`config.mk`:
```
export PLATFORM = asap7
export DESIGN_NAME = serial_addsub
export DESIGN_NICKNAME = d
export VERILOG_FILES = /design/src/rtl/addsub_pkg.sv /design/src/rtl/addsub_digit.sv /design/src/rtl/serial_addsub.sv
export SDC_FILE = /design/constraint.sdc
export NUM_CORES = 1
export LEC_CHECK = 0
export BUFFER_PORTS_ARGS = -buffer_cell BUFx2_ASAP7_75t_R
export CAP_MARGIN = 40
export CORE_UTILIZATION = 42
export CORNER = BC
export CTS_CLUSTER_DIAMETER = 50
export DETAILED_ROUTE_END_ITERATION = 6
export GPL_TIMING_DRIVEN = 0
export PLACE_DENSITY_LB_ADDON = 0.05
export SLEW_MARGIN = 15
export SYNTH_ARGS = -nofsm -noshare
export SYNTH_HDL_FRONTEND = slang
export SYNTH_SLANG_ARGS = --single-unit
```
`constraint.sdc`:
```
# times in ps, capacitances in fF
create_clock -name clk -period 510 [get_ports clk]
set_input_delay 102 -clock clk [delete_from_list [all_inputs] [get_ports clk]]
set_output_delay 102 -clock clk [all_outputs]
set_load 1 [all_outputs]
```
`src/rtl/addsub_pkg.sv`:
```
// Shared FSM encoding and op-code constants for the digit-serial
// adder/subtractor.
package addsub_pkg;

    typedef enum logic [1:0] {
        S_IDLE = 2'd0,
        S_RUN  = 2'd1,
        S_DONE = 2'd2
    } state_t;

    localparam logic OP_ADD = 1'b0;
    localparam logic OP_SUB = 1'b1;

endpackage

```
`src/rtl/addsub_digit.sv`:
```
// Combinational D-bit ripple adder slice; also exposes the carry
// into its top bit so the caller can derive signed overflow.
module addsub_digit #(
    parameter int D = 2
) (
    input  logic [D-1:0] x,
    input  logic [D-1:0] y,
    input  logic         cin,
    output logic [D-1:0] sum,
    output logic         cout,
    output logic         cmsb
);

    logic [D:0] w_c;

    always_comb begin
        w_c    = '0;
        sum    = '0;
        w_c[0] = cin;
        for (int i = 0; i < D; i++) begin
            sum[i]   = x[i] ^ y[i] ^ w_c[i];
            w_c[i+1] = (x[i] & y[i]) | (w_c[i] & (x[i] ^ y[i]));
        end
    end

    assign cout = w_c[D];
    assign cmsb = w_c[D-1];

endmodule

```
`src/rtl/serial_addsub.sv`:
```
// Digit-serial add/subtract: N-bit operands processed D bits per
// clock, LSB digit first, with a registered carry between digits.
module serial_addsub
    import addsub_pkg::*;
#(
    parameter int N = 8,
    parameter int D = 2
) (
    input  logic         clk,
    input  logic         rst,
    input  logic         start,
    input  logic [N-1:0] a,
    input  logic [N-1:0] b,
    input  logic         c_in,
    input  logic         op_code,
    output logic         busy,
    output logic         done,
    output logic [N-1:0] q,
    output logic         c_out,
    output logic         ovf
);

    localparam int NDIG = N / D;
    localparam int CW   = (NDIG > 1) ? $clog2(NDIG) : 1;
    localparam logic [CW-1:0] LAST = CW'(NDIG - 1);

    state_t         r_state;
    state_t         w_next;
    logic [N-1:0]   r_a;
    logic [N-1:0]   r_b;
    logic [N-1:0]   r_acc;
    logic [N-1:0]   w_acc;
    logic           r_op;
    logic           r_cy;
    logic [CW-1:0]  r_cnt;
    logic [D-1:0]   w_x;
    logic [D-1:0]   w_bd;
    logic [D-1:0]   w_y;
    logic [D-1:0]   w_sum;
    logic           w_cout;
    logic           w_cmsb;
    logic           w_last;
    logic           w_accept;
    int             w_base;

    assign w_base   = int'(r_cnt) * D;
    assign w_x      = r_a[w_base +: D];
    assign w_bd     = r_b[w_base +: D];
    assign w_y      = (r_op == OP_SUB) ? ~w_bd : w_bd;
    assign w_last   = (r_cnt == LAST);
    assign w_accept = start && (r_state != S_RUN);

    addsub_digit #(.D(D)) u_digit (
        .x    (w_x),
        .y    (w_y),
        .cin  (r_cy),
        .sum  (w_sum),
        .cout (w_cout),
        .cmsb (w_cmsb)
    );

    always_comb begin
        w_acc = r_acc;
        w_acc[w_base +: D] = w_sum;
    end

    always_comb begin
        w_next = r_state;
        unique case (r_state)
            S_IDLE:  if (start) w_next = S_RUN;
            S_RUN:   if (w_last) w_next = S_DONE;
            S_DONE:  w_next = start ? S_RUN : S_IDLE;
            default: w_next = S_IDLE;
        endcase
    end

    always_ff @(posedge clk) begin
        if (rst) r_state <= S_IDLE;
        else     r_state <= w_next;
    end

    // Subtract enters as a + ~b + (1 - c_in): seed carry with c_in ^ op.
    always_ff @(posedge clk) begin
        if (rst) begin
            r_a   <= '0;
            r_b   <= '0;
            r_acc <= '0;
            r_op  <= 1'b0;
            r_cy  <= 1'b0;
            r_cnt <= '0;
            q     <= '0;
            c_out <= 1'b0;
            ovf   <= 1'b0;
        end else if (w_accept) begin
            r_a   <= a;
            r_b   <= b;
            r_op  <= op_code;
            r_cy  <= c_in ^ op_code;
            r_cnt <= '0;
        end else if (r_state == S_RUN) begin
            r_acc <= w_acc;
            r_cy  <= w_cout;
            if (w_last) begin
                q     <= w_acc;
                c_out <= w_cout;
                ovf   <= w_cmsb ^ w_cout;
            end else begin
                r_cnt <= r_cnt + 1'b1;
            end
        end
    end

    assign busy = (r_state == S_RUN);
    assign done = (r_state == S_DONE);

endmodule

```
==> metrics.md, run 1 <==
| Metric | Value |
|---|---|
| Initial Util | 43.5% |
| Status | completed |
| Max rail drop VDD | 0.00212 V |
| Yosys reg bits | 38 |
| Via count of the routed design | 1706 |
| Clock buffer depth | 2 |
| Setup repair bufs after CTS | 0 |
| Pre-CTS WS | 238 ps |
| Cts bufs inserted | 5 |
| Largest delay contributor family on the critical path | compound AO/OA/AOI/OAI gates |
| H-tree depth | 2 |
| CP Launch Type | flop |
| Period utilisation layout | 53.2% |
| Launching point of the worst reg2reg path | r_cnt[0] |
| WP depth | 7 |
| Crit-path slowest cell | DFFHQNx1 |
| Syn. warnings | 1 |
| Crit Path Class | reg2reg |
| Asr flop ratio synth | 0% |
| CP Launch Point | r_cnt[0] |
| Unrepaired setup endpoints after global routing | no |
| Buffers plus inverters on the worst setup path | 1 |
| Total grt overflow | 0 |
| First-pass DRT Iterations | 3 |
| Syn avg cell area | 0.138 um2 |
| Sw frac | 24.8% |
| Top post-synthesis cells by area | DFFHQNx1 (44%), OA211x2 (16%), NAND2x1 (12%), AO21x1 (3.1%), INVx1 (3.1%) |
| Crit end category | flop |
| Max Cap Viol | 0 |
| Final Hold Viols | 0 |
| Top Ports | 33 |
| Sw power | 0.0663 mW |
| Relative slew slack | 75.4% |
| Logic pwr share | 16.9% |
| Min setup slack post-route | 239 ps |
| Flop pwr share | 46.8% |
| Total track usage | 6.14% |
| Number of distinct library cells after synthesis | 26 |
| IO buf count | 32 |
| Final Setup Violations | 0 |
| Max stage delay on crit path | 60 ps |
| Grt M2 use | 13.2% |
| Row cnt | 28 |
| Synth top area share | 43.7% |
| Worst hold-check path type | reg2reg |
| Sequential area share after synthesis | 43.7% |
| R2R Setup Slk | 239 ps |
| Crit path capture | r_acc[3] |
| Core area | 58.4 um2 |
| Gr busiest metal | M2 |
| Post-Syn Instances | 184 |
| Die X | 9.77 um |
| DIE AREA | 95.5 um2 |
| Highest clock rate | 3.69 GHz |
| Nets | 246 |
| Internal power | 0.201 mW |
| Critical Path Fanout Max | 8 |
| 1st-iter DRT viols | 31 |
| Global-route wire length before repair | 747 um |
| M4 Use GR | 2.72% |
| Largest area contributor in the netlist | DFFHQNx1 |
| Syn_nets | 207 |
| Area Growth Syn to Fin | 20.2% |
| TritonCTS Sinks | 38 |
| Worst EP arrival | 303 ps |
| Vias in the first global route | 1661 |
| R2R Path End | r_acc[3] |
| M3 GRT Util | 11.7% |
| Req. time, crit path | 542 ps |
| Predominant post-synthesis flop cell | DFFHQNx1 |
| Setup TNS | 0 ps |
| Pwr dens | 8780 mW/mm2 |
| Residual DRC count | 0 |
| TritonCTS clock tree | done |
| Hold_buf cts | 0 |
| CTS clk-pin slew, worst paths | 27 ps |
| WL per Instance | 1.66 um |
| P_leak | 20.1 nW |
| Routability Congestion | 0.500 |
| Share of cells above drive strength 1 | 48.2% |
| Routed vias/inst | 6.09 |
| Drt total wl | 465 um |
| Cts repair resizes | 0 |
| CP Cell Sequence | OA211x2, AO21x1, XOR2x2, FAx1, FAx1, INVx1, OA211x2 |
| Worst reg2reg path depth | 7 |
| Chip Height | 9.77 um |
| Root Driver | BUFx2 |
| Clk pwr share | 36.3% |
| Pins Over Slew Limit | 0 |
| Final Skew | 2.97 ps |
| Worst hold start | q[7] |
| Clock Latency Late Sink | 40 ps |
| Tightest Pin Transition | 78.8 ps |
| Fin crit period | 271 ps |
| Post-Syn Area | 25.4 um2 |
| Post-DP HPWL | 349 um |
| N_diodes | 0 |
| Pin count of the biggest net entering global routing | 13 |
| Final ANT Viol Nets | 0 |
[logic make-up (layout without fill, tap and decap cells)]
kind of cell / count (synthesis) / in the layout / synth area share [%]
adders and majority gates: 2 / 2 / 1.61
xor gates and xnor gates: 4 / 4 / 2.53
AOI/OAI and AO/OA: 54 / 54 / 23.7
buffers and inverters: 31 / 71 / 9.08
DFF: 38 / 38 / 43.7
and+or+nand+nor: 55 / 55 / 19.5
[cell usage in the layout, fill, tap and decap left out, drive strengths merged, types with 3 or more instances in the layout]
cell type	count
DFFHQN	38
OA21	3
AO21	9
INV	20
BUF	51
OA211	35
OR2	3
AND2	8
OR4	3
NAND2	36
AOI21	5
[state kept, by name, indices dropped and copies added (netlist names)]
signal / flops
q: 8
r_cnt: 2
r_cy: 1
c_out: 1
r_a: 8
r_acc: 6
r_state: 2
ovf: 1
r_b: 8
r_op: 1
[stage by stage]
| stage | utilization (%) | cell area [um2] | std cells | total power, mW | hold WS (ps) |
|---|---|---|---|---|---|
| CTS | 52.2 | 30.5 | 280 | 0.269 | 37.2 |
| global route | 52.2 | 30.5 | 280 | 0.274 | 39.1 |
| floorplan | - | 25.4 | 184 | 0.167 | 35.1 |
| finish | 52.2 | 30.5 | 280 | 0.268 | 37.1 |
| global placement | 50.3 | 29.3 | 272 | 0.174 | 36.3 |
| detailed placement | 50.3 | 29.3 | 272 | 0.175 | 36.4 |
[cell usage after synthesis (all sizes together), types with 3 or more instances]
cell     n
OR4      3
OA211   35
AO21     9
INV     20
BUF     11
DFFHQN  38
NAND2   36
OA21     3
AND2     8
OR2      3
AOI21    5
[how the worst min path moves through the flow]
| stage | end | slack (ps) | depth (start not counted) |
|---|---|---|---|
| final | q[7] | 37 | 1 |
| after global routing | q[7] | 39 | 1 |
| after CTS | q[7] | 37 | 1 |
| after detailed placement | q[7] | 36 | 1 |
| after global placement | q[7] | 36 | 1 |
| after floorplan | q[7] | 35 | 1 |
[layer usage]
layer | wire length [um] | vias to the layer above
M6 | 0 | 0
M5 | 18 | 0
M1 | - | 695
M2 | 188 | 918
M3 | 223 | 71
M4 | 34 | 22
M7 | 0 | -
[power by group through the flow]
stage,clock [mW],sequential (mW),combinational [mW]
after global placement,0,0.130,0.0449
after CTS,0.0980,0.125,0.0456
final,0.0971,0.125,0.0454
after floorplan,0,0.129,0.0377
after detailed placement,0,0.130,0.0455
after global routing,0.101,0.126,0.0474
[worst register-to-register path, stage by stage (launching register included)]
cell and delay (ps):
DFFHQNx1 60, OA211x2 41, AO21x1 17, XOR2x2 26, FAx1 23, FAx1 56, INVx1 17, OA211x2 23
[layout make-up]
| cell class | instances | area (um2) |
|---|---|---|
| Buffer | 11 | 1.39 |
| Timing Repair Buffer | 32 | 2.33 |
| Multi-Input combinational cell | 115 | 12.0 |
| Tap cell | 56 | 1.63 |
| Fill cell | 314 | 27.9 |
| Clock buffer | 8 | 1.15 |
| Inverter | 20 | 0.919 |
| Sequential cell | 38 | 11.1 |
Power figures use the tool's default switching activity.
==> inputs of run 2 (changes only) <==
==> constraint.sdc (replaced) <==
# times in ps, capacitances in fF
create_clock -name clk -period 230 [get_ports clk]
set_input_delay 46 -clock clk [delete_from_list [all_inputs] [get_ports clk]]
set_output_delay 46 -clock clk [all_outputs]
set_load 1 [all_outputs]
==> run 2 against run 1 <==
Net effect:
- the flow now finishes with violations (setup timing)
- count of clock-buffer cells in the layout shrank 3
- non-clock buffer count rose by 11
- flip-flop and latch count unchanged
- critical path type unchanged
- largest power group unchanged
- worst setup slack got worse by 260 ps
- critical path depth rose by 3
- worst hold slack got worse by 24 ps
- sequential share of layout area is 0.78 points lower
- cell count increased by 3.9%
- design area grew 2.3%
- sequential power is 120% higher
- maximum frequency up 7.2%
==> metrics.md, run 2 (synthesized netlist as in run 1, its figures left out) <==
| Metric | Value |
|---|---|
| Status | complete, but fails checks (was completed) |
| Failing checks | setup timing |
| IO buf count | 32 (unchanged) |
| Final Setup Violations | 7 (was 0) |
| Min setup slack post-route | -23.0 ps (was 239 ps) |
| Top flop regs | q x8, r_a x8, r_b x8 (unchanged) |
| Sw power | 0.157 mW (was 0.0663 mW) |
| Row cnt | 28 (unchanged) |
| Pins Over Slew Limit | 0 (unchanged) |
| Commonest non-fill, non-tap cell in the layout | BUFx2 (unchanged) |
| R2R Setup Slk | -23 ps (was 239 ps) |
| Chip Height | 9.77 um (unchanged) |
| Post-Layout Cell Count | 291 (was 280) |
| Worst hold start | rst (was q[7]) |
| Drt total wl | 472 um (was 465 um) |
| Pwr dens | 16900 mW/mm2 (was 8780 mW/mm2) |
| Max rail drop VDD | 0.00307 V (was 0.00212 V) |
| Total track usage | 6.34% (was 6.14%) |
| Relative slew slack | 84.7% (was 75.4%) |
| Tightest Pin Transition | 49.0 ps (was 78.8 ps) |
| Crit end category | flop (unchanged) |
| Pin count of the biggest net entering global routing | 14 (was 13) |
| Share of cells above drive strength 1 | 51.1% (was 48.2%) |
| Worst Hold End | q[6] (was q[7]) |
| Unrepaired setup endpoints after global routing | yes (was no) |
| First-pass DRT Iterations | 4 (was 3) |
| Req. time, crit path | 263 ps (was 542 ps) |
| Top Ports | 33 (unchanged) |
| Max Cap Viol | 0 (unchanged) |
| Worst reg2reg path depth | 10 (was 7) |
| Global-route wire length before repair | 795 um (was 747 um) |
| N_diodes | 0 (unchanged) |
| Routed vias/inst | 6.13 (was 6.09) |
| Clock Latency Late Sink | 40 ps (about the same) |
| Via count of the routed design | 1783 (was 1706) |
| Internal power | 0.371 mW (was 0.201 mW) |
| H-tree depth | 2 (unchanged) |
| CTS clk-pin slew, worst paths | 30 ps (was 27 ps) |
| Worst EP arrival | 286 ps (was 303 ps) |
| Flop pwr share | 52.6% (was 46.8%) |
| Area Growth Syn to Fin | 23.0% (was 20.2%) |
| Routability Congestion | 0.499 (was 0.500) |
| Worst hold-check path type | in2reg (was reg2reg) |
| Final ANT Viol Nets | 0 (unchanged) |
| Max stage delay on crit path | 49 ps (was 60 ps) |
| DIE AREA | 95.5 um2 (unchanged) |
| Period utilisation layout | 110% (was 53.2%) |
| Sw frac | 29.7% (was 24.8%) |
| Clock buffer depth | 2 (unchanged) |
| Logic pwr share | 22.1% (was 16.9%) |
| Buffers plus inverters on the worst setup path | 4 (was 1) |
| Final Hold Viols | 0 (unchanged) |
| Post-DP HPWL | 343 um (was 349 um) |
| TritonCTS Sinks | 38 (unchanged) |
| Vias in the first global route | 1797 (was 1661) |
| WL per Instance | 1.62 um (was 1.66 um) |
| Most frequent cells in the layout | BUFx2 (40), DFFHQNx1 (37), NAND2x1 (36) (was BUFx2 (40), DFFHQNx1 (38), NAND2x1 (36)) |
| Largest delay contributor family on the critical path | adder cells (was compound AO/OA/AOI/OAI gates) |
| Pre-CTS WS | -41.3 ps (was 238 ps) |
| Cts bufs inserted | 5 (unchanged) |
| Placed Cells | 272 (unchanged) |
| Residual DRC count | 0 (unchanged) |
| Core area | 58.4 um2 (unchanged) |
| Critical Path Fanout Max | 6 (was 8) |
| Nets | 257 (was 246) |
| Launching point of the worst reg2reg path | r_cnt[1] (was r_cnt[0]) |
| CP Cell Sequence | BUFx6f, BUFx12f, BUFx6f, AND2x4, AO21x1, OA21x2, FAx1, FAx1, INVx1, OA211x2 (was OA211x2, AO21x1, XOR2x2, FAx1, FAx1, INVx1, OA211x2) |
| Crit-path slowest cell | FAx1 (was DFFHQNx1) |
| Root Driver | BUFx2 (unchanged) |
| Final Skew | 3.27 ps (was 2.97 ps) |
| Die X | 9.77 um (unchanged) |
| CP Launch Type | flop (unchanged) |
| Highest clock rate | 3.95 GHz (was 3.69 GHz) |
| R2R Path End | r_acc[3] (unchanged) |
| Crit Path Class | reg2reg (unchanged) |
| Design Power | 0.527 mW (was 0.268 mW) |
| Total grt overflow | 0 (unchanged) |
| 1st-iter DRT viols | 23 (was 31) |
| TritonCTS clock tree | done (unchanged) |
| Fin crit period | 253 ps (was 271 ps) |
| Clk pwr share | 25.3% (was 36.3%) |
| P_leak | 21.5 nW (was 20.1 nW) |
| Initial Util | 43.5% (unchanged) |
| Hold Path Stages | 2 (was 1) |
## run 2: cell types whose count changed in the layout (fill, tap and decap cells not counted), sizes merged
cell / before / now
BUF: 51 / 59
INV: 20 / 23
## run 2: power groups by stage
stage	clock, mW	sequential, mW	combinational [mW]
6_report	0.133	0.277	0.116
5_1_grt	0.142	0.279	0.121
4_1_cts	0.136	0.277	0.114
3_5_place_dp	0	0.287	0.100
3_3_place_gp	0	0.287	0.0997
2_1_floorplan	0	0.286	0.0838
## run 2: timing repair
action	CTS	global route
pin swaps	8	6
setup endpoints to repair	11	11
gates resized for setup	3	4
hold buffers	0	0
setup buffers	10	1
## run 2: worst max path at each step
stage / from / to / slack (ps) / depth (start not counted)
final: r_cnt[1] / r_acc[3] / -23 / 10
after global routing: r_cnt[1] / r_acc[3] / -29 / 10
after CTS: r_cnt[1] / r_acc[3] / -24 / 9
after detailed placement: r_cnt[0] / r_acc[3] / -41 / 7
after global placement: r_cnt[0] / r_acc[3] / -40 / 7
after floorplan: r_cnt[1] / ovf / -27 / 10
## run 2: cell type report
| cell class | count | area (um2) |
|---|---|---|
| fill | 309 | 27.2 |
| multi-input combinational | 115 | 12.1 |
| sequential | 38 | 11.1 |
| timing repair buffer | 43 | 3.38 |
| tap | 56 | 1.63 |
| buffer | 11 | 1.50 |
| inverter | 20 | 0.933 |
| clock buffer | 5 | 0.365 |
| clock inverter | 3 | 0.248 |
## run 2: layer usage
metal / wire, um / GRT usage [%]
M7: 0 / 0
M6: 0 / 0
M5: 17 / 2.10
M4: 39 / 2.60
M3: 229 / 12.7
M2: 186 / 13.4
## run 2: stage by stage
| step | utilization [%] | setup TNS [ps] | cell area, um2 | hold WS [ps] |
|---|---|---|---|---|
| finish | 53.5 | -131 | 31.2 | 13.5 |
| detailed placement | 50.3 | -310 | 29.3 | 36.5 |
| CTS | 53.1 | -139 | 31.0 | 12.1 |
| floorplan | - | -123 | 25.4 | 35.1 |
| global route | 53.5 | -174 | 31.2 | 11.5 |
| global placement | 50.3 | -290 | 29.3 | 36.2 |
